<file path="src/rtl/topk_pkg.sv">
// Shared types and helpers for the top-K result streamer.
package topk_pkg;

    localparam int unsigned LOG_INPUT_NUM_DEF = 4;
    localparam int unsigned N                 = 2 ** LOG_INPUT_NUM_DEF;
    localparam int unsigned ELEM_WIDTH        = 32;

    typedef logic [ELEM_WIDTH-1:0] elem_t;

    // Sorted-vector lane holding a given rank (rank 0 = largest element).
    function automatic int unsigned rank_to_lane(input int unsigned rank,
                                                 input bit          ascending,
                                                 input int unsigned n);
        return ascending ? (n - 1 - rank) : rank;
    endfunction

endpackage

</file>
<file path="src/rtl/topk_vec_buf2.sv">
// Two-slot ping-pong buffer of rank-ordered top-K vectors with occupancy count.
module topk_vec_buf2
    import topk_pkg::*;
#(
    parameter int unsigned DATA_WIDTH = 32,
    parameter int unsigned TOPK       = 4,
    parameter int unsigned IDX_W      = 2
) (
    input  logic                       clk,
    input  logic                       rst,
    input  logic                       i_wr_en,
    input  logic [TOPK*DATA_WIDTH-1:0] i_wr_data,
    input  logic                       i_rd_pop,
    input  logic [IDX_W-1:0]           i_rd_idx,
    output logic [DATA_WIDTH-1:0]      o_rd_data,
    output logic [1:0]                 o_count
);

    logic [DATA_WIDTH-1:0] r_slot [2][TOPK];
    logic                  r_wr_ptr;
    logic                  r_rd_ptr;
    logic [1:0]            r_count;

    always_ff @(posedge clk or posedge rst) begin
        if (rst) begin
            for (int s = 0; s < 2; s++) begin
                for (int k = 0; k < int'(TOPK); k++) begin
                    r_slot[s][k] <= '0;
                end
            end
            r_wr_ptr <= 1'b0;
            r_rd_ptr <= 1'b0;
            r_count  <= 2'd0;
        end else begin
            if (i_wr_en) begin
                for (int k = 0; k < int'(TOPK); k++) begin
                    r_slot[r_wr_ptr][k] <= i_wr_data[k*DATA_WIDTH +: DATA_WIDTH];
                end
                r_wr_ptr <= ~r_wr_ptr;
            end
            if (i_rd_pop) begin
                r_rd_ptr <= ~r_rd_ptr;
            end
            case ({i_wr_en, i_rd_pop})
                2'b10:   r_count <= r_count + 2'd1;
                2'b01:   r_count <= r_count - 2'd1;
                default: r_count <= r_count;
            endcase
        end
    end

    assign o_rd_data = r_slot[r_rd_ptr][i_rd_idx];
    assign o_count   = r_count;

endmodule

</file>
<file path="src/rtl/topk_result_streamer.sv">
// Streams the top-K elements of each sorted vector, best first, over valid/ready.
module topk_result_streamer #(
    parameter int unsigned LOG_INPUT_NUM = 4,
    parameter int unsigned DATA_WIDTH    = 32,
    parameter bit          ASCENDING     = 1'b1,
    parameter int unsigned TOPK          = 4
) (
    input  logic                                      clk,
    input  logic                                      rst,
    input  logic                                      i_valid,
    input  logic [DATA_WIDTH*(2**LOG_INPUT_NUM)-1:0]  x,
    output logic                                      i_ready,
    output logic                                      o_valid,
    input  logic                                      o_ready,
    output logic [DATA_WIDTH-1:0]                     o_data,
    output logic [LOG_INPUT_NUM-1:0]                  o_rank,
    output logic                                      o_last,
    output logic                                      overflow
);
    import topk_pkg::*;

    localparam int unsigned N_LANES = 2 ** LOG_INPUT_NUM;
    localparam int unsigned IDX_W   = (TOPK > 1) ? $clog2(TOPK) : 1;

    if (TOPK < 1 || TOPK > N_LANES) begin : g_bad_topk
        $error("topk_result_streamer: TOPK must be within 1..2**LOG_INPUT_NUM");
    end

    typedef enum logic {
        S_IDLE,
        S_STREAM
    } state_t;

    state_t                     r_state;
    logic [LOG_INPUT_NUM-1:0]   r_rank;
    logic                       r_overflow;
    logic                       r_i_ready;

    logic [TOPK*DATA_WIDTH-1:0] w_wr_data;
    logic [DATA_WIDTH-1:0]      w_rd_data;
    logic [1:0]                 w_count;
    logic [1:0]                 w_count_nxt;
    logic                       w_valid;
    logic                       w_last;
    logic                       w_hs;
    logic                       w_pop;
    logic                       w_wr;
    logic                       w_drop;
    logic                       w_unused_x;

    // Keep only the top TOPK lanes, reordered so index == rank.
    for (genvar r = 0; r < TOPK; r++) begin : g_lane
        localparam int unsigned LANE = rank_to_lane(r, ASCENDING, N_LANES);
        assign w_wr_data[r*DATA_WIDTH +: DATA_WIDTH] = x[LANE*DATA_WIDTH +: DATA_WIDTH];
    end

    assign w_unused_x = ^x;

    assign w_valid = (r_state == S_STREAM);
    assign w_last  = w_valid && (r_rank == LOG_INPUT_NUM'(TOPK - 1));
    assign w_hs    = w_valid && o_ready;
    assign w_pop   = w_hs && w_last;
    // A full buffer still accepts a vector when the head is retiring this cycle.
    assign w_wr    = i_valid && ((w_count != 2'd2) || w_pop);
    assign w_drop  = i_valid && !w_wr;

    always_comb begin
        w_count_nxt = w_count;
        if (w_wr && !w_pop) begin
            w_count_nxt = w_count + 2'd1;
        end else if (!w_wr && w_pop) begin
            w_count_nxt = w_count - 2'd1;
        end
    end

    topk_vec_buf2 #(
        .DATA_WIDTH (DATA_WIDTH),
        .TOPK       (TOPK),
        .IDX_W      (IDX_W)
    ) u_buf (
        .clk       (clk),
        .rst       (rst),
        .i_wr_en   (w_wr),
        .i_wr_data (w_wr_data),
        .i_rd_pop  (w_pop),
        .i_rd_idx  (IDX_W'(r_rank)),
        .o_rd_data (w_rd_data),
        .o_count   (w_count)
    );

    always_ff @(posedge clk or posedge rst) begin
        if (rst) begin
            r_state    <= S_IDLE;
            r_rank     <= '0;
            r_overflow <= 1'b0;
            r_i_ready  <= 1'b1;
        end else begin
            if (w_drop) begin
                r_overflow <= 1'b1;
            end
            r_i_ready <= (w_count_nxt != 2'd2);
            if (w_hs) begin
                r_rank <= w_last ? '0 : r_rank + LOG_INPUT_NUM'(1);
            end
            if (r_state == S_IDLE) begin
                if (w_wr) begin
                    r_state <= S_STREAM;
                end
            end else begin
                if (w_pop && !w_wr && (w_count == 2'd1)) begin
                    r_state <= S_IDLE;
                end
            end
        end
    end

    assign o_valid  = w_valid;
    assign o_data   = w_rd_data;
    assign o_rank   = r_rank;
    assign o_last   = w_last;
    assign overflow = r_overflow;
    assign i_ready  = r_i_ready;

endmodule

</file>
<file path="config.mk">
export PLATFORM = ihp-sg13g2
export DESIGN_NAME = topk_result_streamer
export DESIGN_NICKNAME = d
export VERILOG_FILES = /design/src/rtl/topk_pkg.sv /design/src/rtl/topk_vec_buf2.sv /design/src/rtl/topk_result_streamer.sv
export SDC_FILE = /design/constraint.sdc
export NUM_CORES = 1
export LEC_CHECK = 0
export BUFFER_PORTS_ARGS = -buffer_cell sg13g2_buf_1
export CAP_MARGIN = 20
export CORE_ASPECT_RATIO = 1.25
export CORE_MARGIN = 24
export CORE_UTILIZATION = 45
export DETAILED_ROUTE_END_ITERATION = 16
export HOLD_SLACK_MARGIN = 0.15
export PLACE_DENSITY = 0.75
export SLEW_MARGIN = 20
export SYNTH_ARGS = -nofsm -noshare
export SYNTH_HDL_FRONTEND = slang
export SYNTH_HIERARCHICAL = 1
export SYNTH_SLANG_ARGS = --single-unit
</file>
<file path="constraint.sdc">
create_clock -name clk -period 8.59 [get_ports clk]
set_input_delay 0.859 -clock clk [delete_from_list [all_inputs] [get_ports clk]]
set_output_delay 0.859 -clock clk [all_outputs]
set_load 0.005 [all_outputs]
</file>
==> results of run 1 <==
worst max-delay path, delay by kind of cell, from the launching register on:
family   cells  cell delay, ps
flops        1             250
buf+inv      5            1370
mux          2             470
layer usage:
metal / routed length (um) / GRT usage (%) / up-vias
Metal5: 0 / 0 / -
Metal4: 241 / 0.0756 / 0
Metal3: 18000 / 11.7 / 33
Metal2: 19500 / 15.5 / 3006
Metal1: - / - / 3485
state kept, by name (all words and copies together), names as in the netlist:
signal,flops
u_buf/r_rd_ptr,1
overflow,1
o_valid,1
o_rank,4
u_buf/r_slot,256
u_buf/o_count,2
i_ready,1
u_buf/r_wr_ptr,1
cells by family after synthesis:
kind of cell / Yosys count / share of synthesized area [%]
muxes: 353 / 34.2
buffers and inverters: 52 / 5.79
DFF: 267 / 58.2
and+or+nand+nor: 20 / 0.873
xor gates and xnor gates: 8 / 0.517
AOI/OAI and AO/OA: 7 / 0.363
worst min-delay path by stage:
stage                                     from              endpoint  slack, ps  depth (start not counted)
final                     overflow$_DFFE_PP0P_  overflow$_DFFE_PP0P_        290                          1
after global routing      overflow$_DFFE_PP0P_  overflow$_DFFE_PP0P_        290                          1
after CTS                 overflow$_DFFE_PP0P_  overflow$_DFFE_PP0P_        290                          1
after detailed placement  overflow$_DFFE_PP0P_  overflow$_DFFE_PP0P_        280                          1
after global placement    overflow$_DFFE_PP0P_  overflow$_DFFE_PP0P_        280                          1
after floorplan           overflow$_DFFE_PP0P_  overflow$_DFFE_PP0P_        270                          1
report_power, final:
part           internal, uW  total [uW]  switching [uW]
Combinational           992        1520             524
Sequential             2540        2760             220
Clock                   767        1130             365
synth_stat cells:
master / number
nand2_2: 1
a22oi_1: 1
a21o_1: 3
inv_1: 3
nand2b_1: 1
nand2_1: 2
a21oi_2: 1
nand3_1: 2
mux2_1: 288
buf_2: 10
and4_1: 2
buf_4: 1
xor2_1: 2
nor2b_2: 1
nor2b_1: 4
a21oi_1: 2
nor2_1: 2
xnor2_1: 6
buf_16: 13
mux4_1: 64
nand4_1: 1
nor3_1: 1
nand3b_1: 1
buf_8: 25
mux2_2: 1
dfrbpq_1: 267
and2_1: 2
area by class of cell:
cell class	instances	area [um2]
Fill cell	2477	23800
Inverter	3	16.3
Timing Repair Buffer	277	2010
Clock buffer	50	2070
Sequential cell	267	13100
Multi-Input combinational cell	388	8080
metrics by stage:
step                      cell area, um2  utilization (%)  total power (uW)  cells  setup WS, ps
after floorplan                    22500                -              4080    707          3130
after global placement             23200             47.3              4290    935          5320
after detailed placement           23200             47.3              4320    935          5290
after CTS                          25300             51.5              5460    985          5230
after global routing               25300             51.5              5650    985          5070
final                              25300             51.5              5410    985          5340
==> flow_metrics.py, run 1 <==
metrics = {
    "critical_path": {
        "crit_chain": "buf_1, buf_1, buf_1, buf_1, mux4_1, mux2_1, buf_1",
        "cp.required_ps": 7730,
        "crit_path_end": "o_data[23]",
        "critPathMaxFanout": 8,
        "crit_start": "o_rank[0]$_DFFE_PP0P_",
        "cp_common_cell": "buf_1",
        "critical-path-slowest-cell": "buf_1",
        "worstSetupEndpointType": "primary output",
        "r2r_cells": 11,
        "rr_endpoint": "u_buf/r_slot[40]$_DFFE_PP0P_",
        "critPathLaunchType": "flop",
        "slowest_delay_ps": 430,
        "regToRegSetupSlack_ps": 5980,
        "path_class": "reg -> out",
        "cp.arrival_ps": 2390,
        "rr_startpoint": "o_rank[1]$_DFFE_PP0P_",
    },
    "floorplan": {
        "dieArea_um2": 73800,
        "die_w_um": 248,
        "fp.coreArea_um2": 49100,
        "tapCellCount": 0,
        "initial_core_util_pct": 45.8,
        "rows": 65,
        "die_h_um": 298,
        "io_pins": 556,
    },
    "power": {
        "powerDensity_nw_per_um2": 214,
        "vdd_drop_max_mv": 2.50,
        "power.leakage_uw": 1.70,
    },
    "layout": {
        "layout_commonest_cell": "mux2_1",
        "diodes": 0,
        "syn_to_final_growth_pct": 12.5,
        "layout_common_cells": "288 x mux2_1, 277 x buf_1, 267 x dfrbpq_1",
        "layout-drive-gt1-share_pct": 5.48,
        "nets": 1496,
    },
    "clock_network": {
        "postCtsSetupBuffers": 0,
        "cts_hold_buf": 0,
        "cts_buffer_depth": 3,
        "cts_resized": 0,
        "cts_root_buffer": "buf_8",
        "cts_buffers": 43,
        "cts_tree": "built",
        "cts_sinks": 267,
        "clk_latency_ps": 300,
        "clk_pin_slew_ps": 20,
        "htreeDepth": 3,
    },
    "detailed_routing": {
        "ant_nets": 0,
        "wire_per_inst_um": 38.3,
        "via_per_inst": 6.62,
        "drc": 0,
        "dr.first_iter.drc_count": 218,
        "num_vias": 6524,
        "routed_wirelength_um": 37700,
        "firstDrtPassIters": 4,
    },
    "global_routing": {
        "overflow": 0,
        "antenna_found_initial": 0,
        "grt_pass1_vias": 7658,
        "track_usage_pct": 6.73,
        "grt_max_degree": 9,
        "grt_pass1_wl_um": 57300,
    },
    "synthesis": {
        "ys_ff_latch": 267,
        "synthCells": 707,
        "synth_top_area_share_pct": 58.2,
        "synthDistinctLibCells": 27,
        "syn_area_um2": 22500,
        "yosysTopAreaCell": "dfrbpq_1",
        "syn_area_per_cell_um2": 31.8,
        "ys_top_cells_by_area": "dfrbpq_1 58%, mux2_1 23%, mux4_1 11%",
        "yosysSeqAreaShare_pct": 58.2,
        "yosysWarningCount": 4,
        "syn_nets": 1223,
    },
    "sta": {
        "period_needed_ps": 3250,
        "maxSlewHeadroom_pct": 82.5,
        "setup_viol": 0,
        "finalCritPeriodShare_pct": 37.8,
        "slew_violations": 0,
        "rsz0062_at_grt": "no",
        "finalSetupTns_ps": 0,
        "drv_fanout": 0,
        "tightest_slew_ps": 438,
        "clock_skew_ps": 8.91,
        "hold_slack_ps": 285,
        "fmax_mhz": 308,
        "finalHoldViolCount": 0,
    },
    "placed_design": {
        "gp_congestion": 0.534,
        "io_buffer_count": 171,
        "hpwl_um": 29400,
    },
    "worst_hold_path": {
        "hold_class": "reg -> reg",
    },
    "run_status": {
        "outcome": "finished clean",
    },
    "flow_run": {
        "maxCapViolations": 0,
    },
}
(Power assumes the default switching activity.)
==> run 2, diff against run 1 <==
==> constraint.sdc (replaced) <==
create_clock -name clk -period 3.3 [get_ports clk]
set_input_delay 0.33 -clock clk [delete_from_list [all_inputs] [get_ports clk]]
set_output_delay 0.33 -clock clk [all_outputs]
set_load 0.005 [all_outputs]
==> run 2 against run 1 <==
Compared with the run above:
- core utilization rose by 0.085 points
- clock-buffer cell count did not move
- via count rose by 1.0%
- critical path depth did not move
- register-to-register slack got worse by 4800 ps
- sequential power rose to 2.6 times the previous value
- largest power group unchanged
==> flow_metrics.py, run 2 (synthesis gave the netlist of run 1 again) <==
metrics = {
    "run_status": {
        "outcome": "finished clean",
    },
    "flow_run": {
        "maxCapViolations": 0,
    },
    "floorplan": {
        "die_h_um": 298,
        "tapCellCount": 0,
        "initial_core_util_pct": 45.8,
        "dieArea_um2": 73800,
        "io_pins": 556,
        "rows": 65,
        "die_w_um": 248,
        "fp.coreArea_um2": 49100,
    },
    "sta": {
        "finalHoldViolCount": 0,
        "period_needed_ps": 2720,
        "tightest_slew_ps": 418,
        "fmax_mhz": 367,
        "maxSlewHeadroom_pct": 83.3,
        "finalSetupTns_ps": 0,
        "rsz0062_at_grt": "no",
        "drv_fanout": 0,
        "slew_violations": 0,
        "finalCritPeriodShare_pct": 82.5,
        "setup_viol": 0,
        "clock_skew_ps": 7.77,
    },
    "detailed_routing": {
        "drc": 0,
        "via_per_inst": 6.67,
        "ant_nets": 0,
        "routed_wirelength_um": 37700,
        "wire_per_inst_um": 38.1,
        "firstDrtPassIters": 4,
        "dr.first_iter.drc_count": 182,
        "num_vias": 6592,
    },
    "clock_network": {
        "cts_sinks": 267,
        "cts_buffers": 43,
        "cts_buffer_depth": 3,
        "cts_hold_buf": 0,
        "htreeDepth": 3,
        "cts_resized": 0,
        "clk_pin_slew_ps": 30,
        "cts_root_buffer": "buf_8",
        "postCtsSetupBuffers": 0,
        "cts_tree": "built",
        "clk_latency_ps": 310,
    },
    "critical_path": {
        "regToRegSetupSlack_ps": 1150,
        "crit_buf_inv": 5,
        "crit_chain": "buf_1, buf_1, buf_1, buf_1, mux4_1, mux2_1, buf_1",
        "r2r_cells": 8,
        "slowest_delay_ps": 410,
        "critPathMaxFanout": 8,
        "path_class": "reg -> out",
        "critPathLaunchType": "flop",
        "path_delay_family": "buffers and inverters",
        "cp.arrival_ps": 2390,
        "cp_common_cell": "buf_1",
        "rr_startpoint": "o_rank[0]$_DFFE_PP0P_",
        "cp.required_ps": 2970,
        "worstSetupEndpointType": "primary output",
        "rr_endpoint": "u_buf/r_slot[194]$_DFFE_PP0P_",
        "critical-path-slowest-cell": "buf_1",
        "crit_start": "o_rank[0]$_DFFE_PP0P_",
    },
    "global_routing": {
        "grt_use_metal3_pct": 11.9,
        "grt_pass1_vias": 7777,
        "metal4_usage_pct": 0,
        "top_usage_layer": "Metal2",
        "antenna_found_initial": 0,
        "grt_pass1_wl_um": 57800,
        "grt_max_degree": 9,
        "overflow": 0,
        "metal2_usage_pct": 15.5,
        "track_usage_pct": 6.75,
    },
    "power": {
        "vdd_drop_max_mv": 5.16,
        "powerDensity_nw_per_um2": 558,
        "power.leakage_uw": 1.70,
    },
    "placed_design": {
        "hpwl_um": 29500,
        "gp_congestion": 0.532,
        "io_buffer_count": 171,
        "numPlacedInstances": 939,
    },
    "layout": {
        "syn_to_final_growth_pct": 12.6,
        "diodes": 0,
        "layout_common_cells": "288 x mux2_1, 278 x buf_1, 267 x dfrbpq_1",
        "layout-drive-gt1-share_pct": 5.86,
        "layout_commonest_cell": "mux2_1",
        "largest_reg_flops": 256,
        "fill_cells": 2476,
        "nets": 1500,
        "regMostFlops": "u_buf/r_slot",
        "instances_no_fill": 989,
    },
    "worst_hold_path": {
        "whs_endpoint": "u_buf/r_slot[42]$_DFFE_PP0P_",
        "hold_depth": 2,
        "hp-start": "x[426]",
        "hold_class": "in -> reg",
    },
}
run 2: cell types whose count changed in the layout (fill, tap and decap cells not counted), sizes merged:
cell,previous run,this run
buf,327,331
run 2: worst max path at each step:
| stage | endpoint | depth (start not counted) |
|---|---|---|
| after CTS | o_data[12] | 7 |
| after detailed placement | o_data[12] | 7 |
| after floorplan | u_buf/o_count[0]$_DFFE_PP0P_ | 1 |
| final | o_data[12] | 7 |
| after global placement | o_data[12] | 7 |
| after global routing | o_data[12] | 7 |
run 2: metal layers:
| metal | share of wire [%] | up-vias | wire length, um |
|---|---|---|---|
| Metal5 | 0.024 | - | 9 |
| Metal4 | 0.48 | 2 | 182 |
| Metal3 | 49 | 39 | 18500 |
| Metal2 | 50 | 3051 | 19000 |
| Metal1 | - | 3500 | - |
run 2: stage by stage:
step | utilization, % | worst slack [ps] | area [um2] | hold WS [ps] | power, uW
2_1_floorplan | - | 540 | 22500 | 273 | 10600
3_3_place_gp | 47.3 | 866 | 23200 | 273 | 11200
3_5_place_dp | 47.3 | 861 | 23200 | 285 | 11300
4_1_cts | 51.6 | 526 | 25300 | 197 | 14200
5_1_grt | 51.6 | 390 | 25300 | 188 | 14700
6_report | 51.6 | 578 | 25300 | 221 | 14100
run 2: cell type report:
type	count	area [um2]	share of cell area, %
repair buffers	281	2050	8.10
inverters	3	18.1	0.0717
flip-flops and latches	267	13100	51.7
multi-input cells	388	8080	31.9
clock buffers	50	2070	8.19
run 2: report_power, final:
group / switching, uW / total [uW] / internal (uW)
Sequential: 567 / 7170 / 6600
Clock: 964 / 2960 / 2000
Combinational: 1390 / 3980 / 2590
Total: 2920 / 14100 / 11200
run 2: worst register-to-register path, delay by kind of cell, from the launching register on:
family	cells	stage delay, ps
muxes	1	220
DFF	1	270
and+or+nand+nor	3	790
buffers and inverters	3	640
AOI/OAI and AO/OA	1	110
==> run 3, diff against run 2 <==
--- a/config.mk
+++ b/config.mk
@@ -12,7 +12,7 @@
 export CORE_UTILIZATION = 45
 export DETAILED_ROUTE_END_ITERATION = 16
 export HOLD_SLACK_MARGIN = 0.15
-export PLACE_DENSITY = 0.75
+export PLACE_DENSITY = 0.78
 export SLEW_MARGIN = 20
 export SYNTH_ARGS = -nofsm -noshare
 export SYNTH_HDL_FRONTEND = slang
==> constraint.sdc (replaced) <==
create_clock -name clk -period 2.4 [get_ports clk]
set_input_delay 0.24 -clock clk [delete_from_list [all_inputs] [get_ports clk]]
set_output_delay 0.24 -clock clk [all_outputs]
set_load 0.005 [all_outputs]
==> run 3 against run 2 <==
Compared with the run above:
- design area is 8.5% higher
- clock skew shrank 1.4 ps
- die area unchanged
- largest power group unchanged
- first-iteration DRC count up 23%
- power increased by 40%
- core utilization up 4.4 points
- critical endpoint is now o_data[16]
- critical path depth unchanged
==> flow_metrics.py, run 3 (synthesis gave the netlist of run 1 again) <==
metrics = {
    "run_status": {
        "outcome": "finished clean",
    },
    "detailed_routing": {
        "ant_nets": 0,
        "firstDrtPassIters": 6,
        "wire_per_inst_um": 37.6,
        "dr.first_iter.drc_count": 224,
        "routed_wirelength_um": 42200,
        "drc": 0,
        "via_per_inst": 6.47,
        "num_vias": 7272,
    },
    "sta": {
        "fmax_mhz": 450,
        "tightest_slew_ps": 421,
        "period_needed_ps": 2220,
        "drv_fanout": 0,
        "finalSetupTns_ps": 0,
        "clock_skew_ps": 6.37,
        "hold_slack_ps": 182,
        "slew_violations": 0,
        "maxSlewHeadroom_pct": 83.2,
        "finalCritPeriodShare_pct": 92.5,
        "worst_slack_ps": 179,
        "setup_viol": 0,
        "finalHoldViolCount": 0,
    },
    "layout": {
        "syn_to_final_growth_pct": 22.3,
        "nets": 1635,
        "layout_commonest_cell": "mux2_1",
        "diodes": 0,
        "layout-drive-gt1-share_pct": 6.41,
        "largest_reg_flops": 256,
        "regMostFlops": "u_buf/r_slot",
        "layout_common_cells": "288 x mux2_1, 276 x buf_1, 267 x dfrbpq_1",
    },
    "placed_design": {
        "gp_congestion": 0.535,
        "hpwl_um": 30000,
        "post-place-ws_ps": 425,
        "io_buffer_count": 171,
    },
    "floorplan": {
        "dieArea_um2": 73800,
        "io_pins": 556,
        "initial_core_util_pct": 45.8,
        "fp.coreArea_um2": 49100,
        "rows": 65,
        "die_h_um": 298,
        "tapCellCount": 0,
        "die_w_um": 248,
    },
    "worst_hold_path": {
        "hold_depth": 2,
        "hold_class": "in -> reg",
    },
    "clock_network": {
        "clk_pin_slew_ps": 20,
        "cts_buffers": 43,
        "postCtsSetupBuffers": 0,
        "clk_latency_ps": 310,
        "htreeDepth": 3,
        "cts_buffer_depth": 3,
        "cts_tree": "built",
        "cts_sinks": 267,
        "cts_root_buffer": "buf_8",
    },
    "global_routing": {
        "overflow": 0,
        "antenna_found_initial": 0,
        "metal2_usage_pct": 17.9,
        "grt_use_metal3_pct": 12.5,
        "grt_pass1_wl_um": 64100,
        "grt_pass1_vias": 8334,
        "top_usage_layer": "Metal2",
        "track_usage_pct": 7.46,
        "metal4_usage_pct": 0,
        "grt_max_degree": 9,
    },
    "critical_path": {
        "crit_chain": "buf_2, buf_1, buf_1, buf_1, mux4_1, mux2_1, buf_1",
        "crit_buf_inv": 5,
        "cp.depth": 7,
        "r2r_cells": 9,
        "cp_common_cell": "buf_1",
        "critPathLaunchType": "flop",
        "critical-path-slowest-cell": "buf_1",
        "cp.required_ps": 2160,
        "worstSetupEndpointType": "primary output",
        "critPathMaxFanout": 8,
        "path_delay_family": "buffers and inverters",
        "cp.arrival_ps": 1980,
        "path_class": "reg -> out",
        "slowest_delay_ps": 300,
    },
    "power": {
        "vdd_drop_max_mv": 9.70,
        "finalPower_uw": 19700,
        "powerDensity_nw_per_um2": 718,
        "power.leakage_uw": 1.62,
    },
    "flow_run": {
        "maxCapViolations": 0,
    },
}
==> run 3: cell count changes in the layout (fill, tap and decap cells not counted), sizes merged <==
cell / before / now
dlygate4sd3: 0 / 123
buf: 331 / 343
==> run 3: report_power, final <==
group	internal, uW	switching (uW)
registers	9080	834
clock network	2750	1340
logic	3700	2020
==> run 3: metal layers <==
| metal | share of wire, % | vias to the layer above | wire length [um] |
|---|---|---|---|
| Metal4 | 0.54 | 0 | 228 |
| Metal2 | 54 | 3442 | 22600 |
| Metal3 | 46 | 47 | 19400 |
| Metal5 | 0 | - | 0 |
| Metal1 | - | 3783 | - |
==> run 3: repair_timing <==
item,CTS,global route
endpoints found under the setup margin,0,3
hold buffers,118,5
endpoints found under the hold margin,227,5
resized for setup,0,2
==> run 3: through the flow <==
stage          util, %  cells  cell area [um2]
6_report          56.0   1124            27500
5_1_grt           56.0   1124            27500
4_1_cts           55.8   1119            27400
3_5_place_dp      47.6    951            23400
3_3_place_gp      47.6    951            23400
2_1_floorplan        -    707            22500
==> run 3: worst register-to-register path: stages, from the launching register on <==
cell      delay, ps
dfrbpq_1        300
and4_1          320
a21oi_2         110
nor2b_1         120
buf_1           170
nand2_2         220
buf_4           170
buf_4           120
buf_1           160
mux2_1          160
==> run 3: final timing paths <==
check                                      start                             to  slack, ps
max                        o_rank[1]$_DFFE_PP0P_                     o_data[16]        180
min                                       x[386]  u_buf/r_slot[130]$_DFFE_PP0P_        180
max reg2reg                o_rank[0]$_DFFE_PP0P_   u_buf/r_slot[99]$_DFFE_PP0P_        440
min reg2reg                 overflow$_DFFE_PP0P_           overflow$_DFFE_PP0P_        300
max in group asynchronous                    rst  u_buf/r_slot[178]$_DFFE_PP0P_       1450
min in group asynchronous                    rst  u_buf/r_slot[187]$_DFFE_PP0P_        300
==> run 3: area by class of cell <==
cell class	count	area (um2)
clock buffer	50	2070
fill	2254	21600
inverter	3	21.8
multi-input combinational	388	8080
sequential	267	13100
timing repair buffer	416	4210
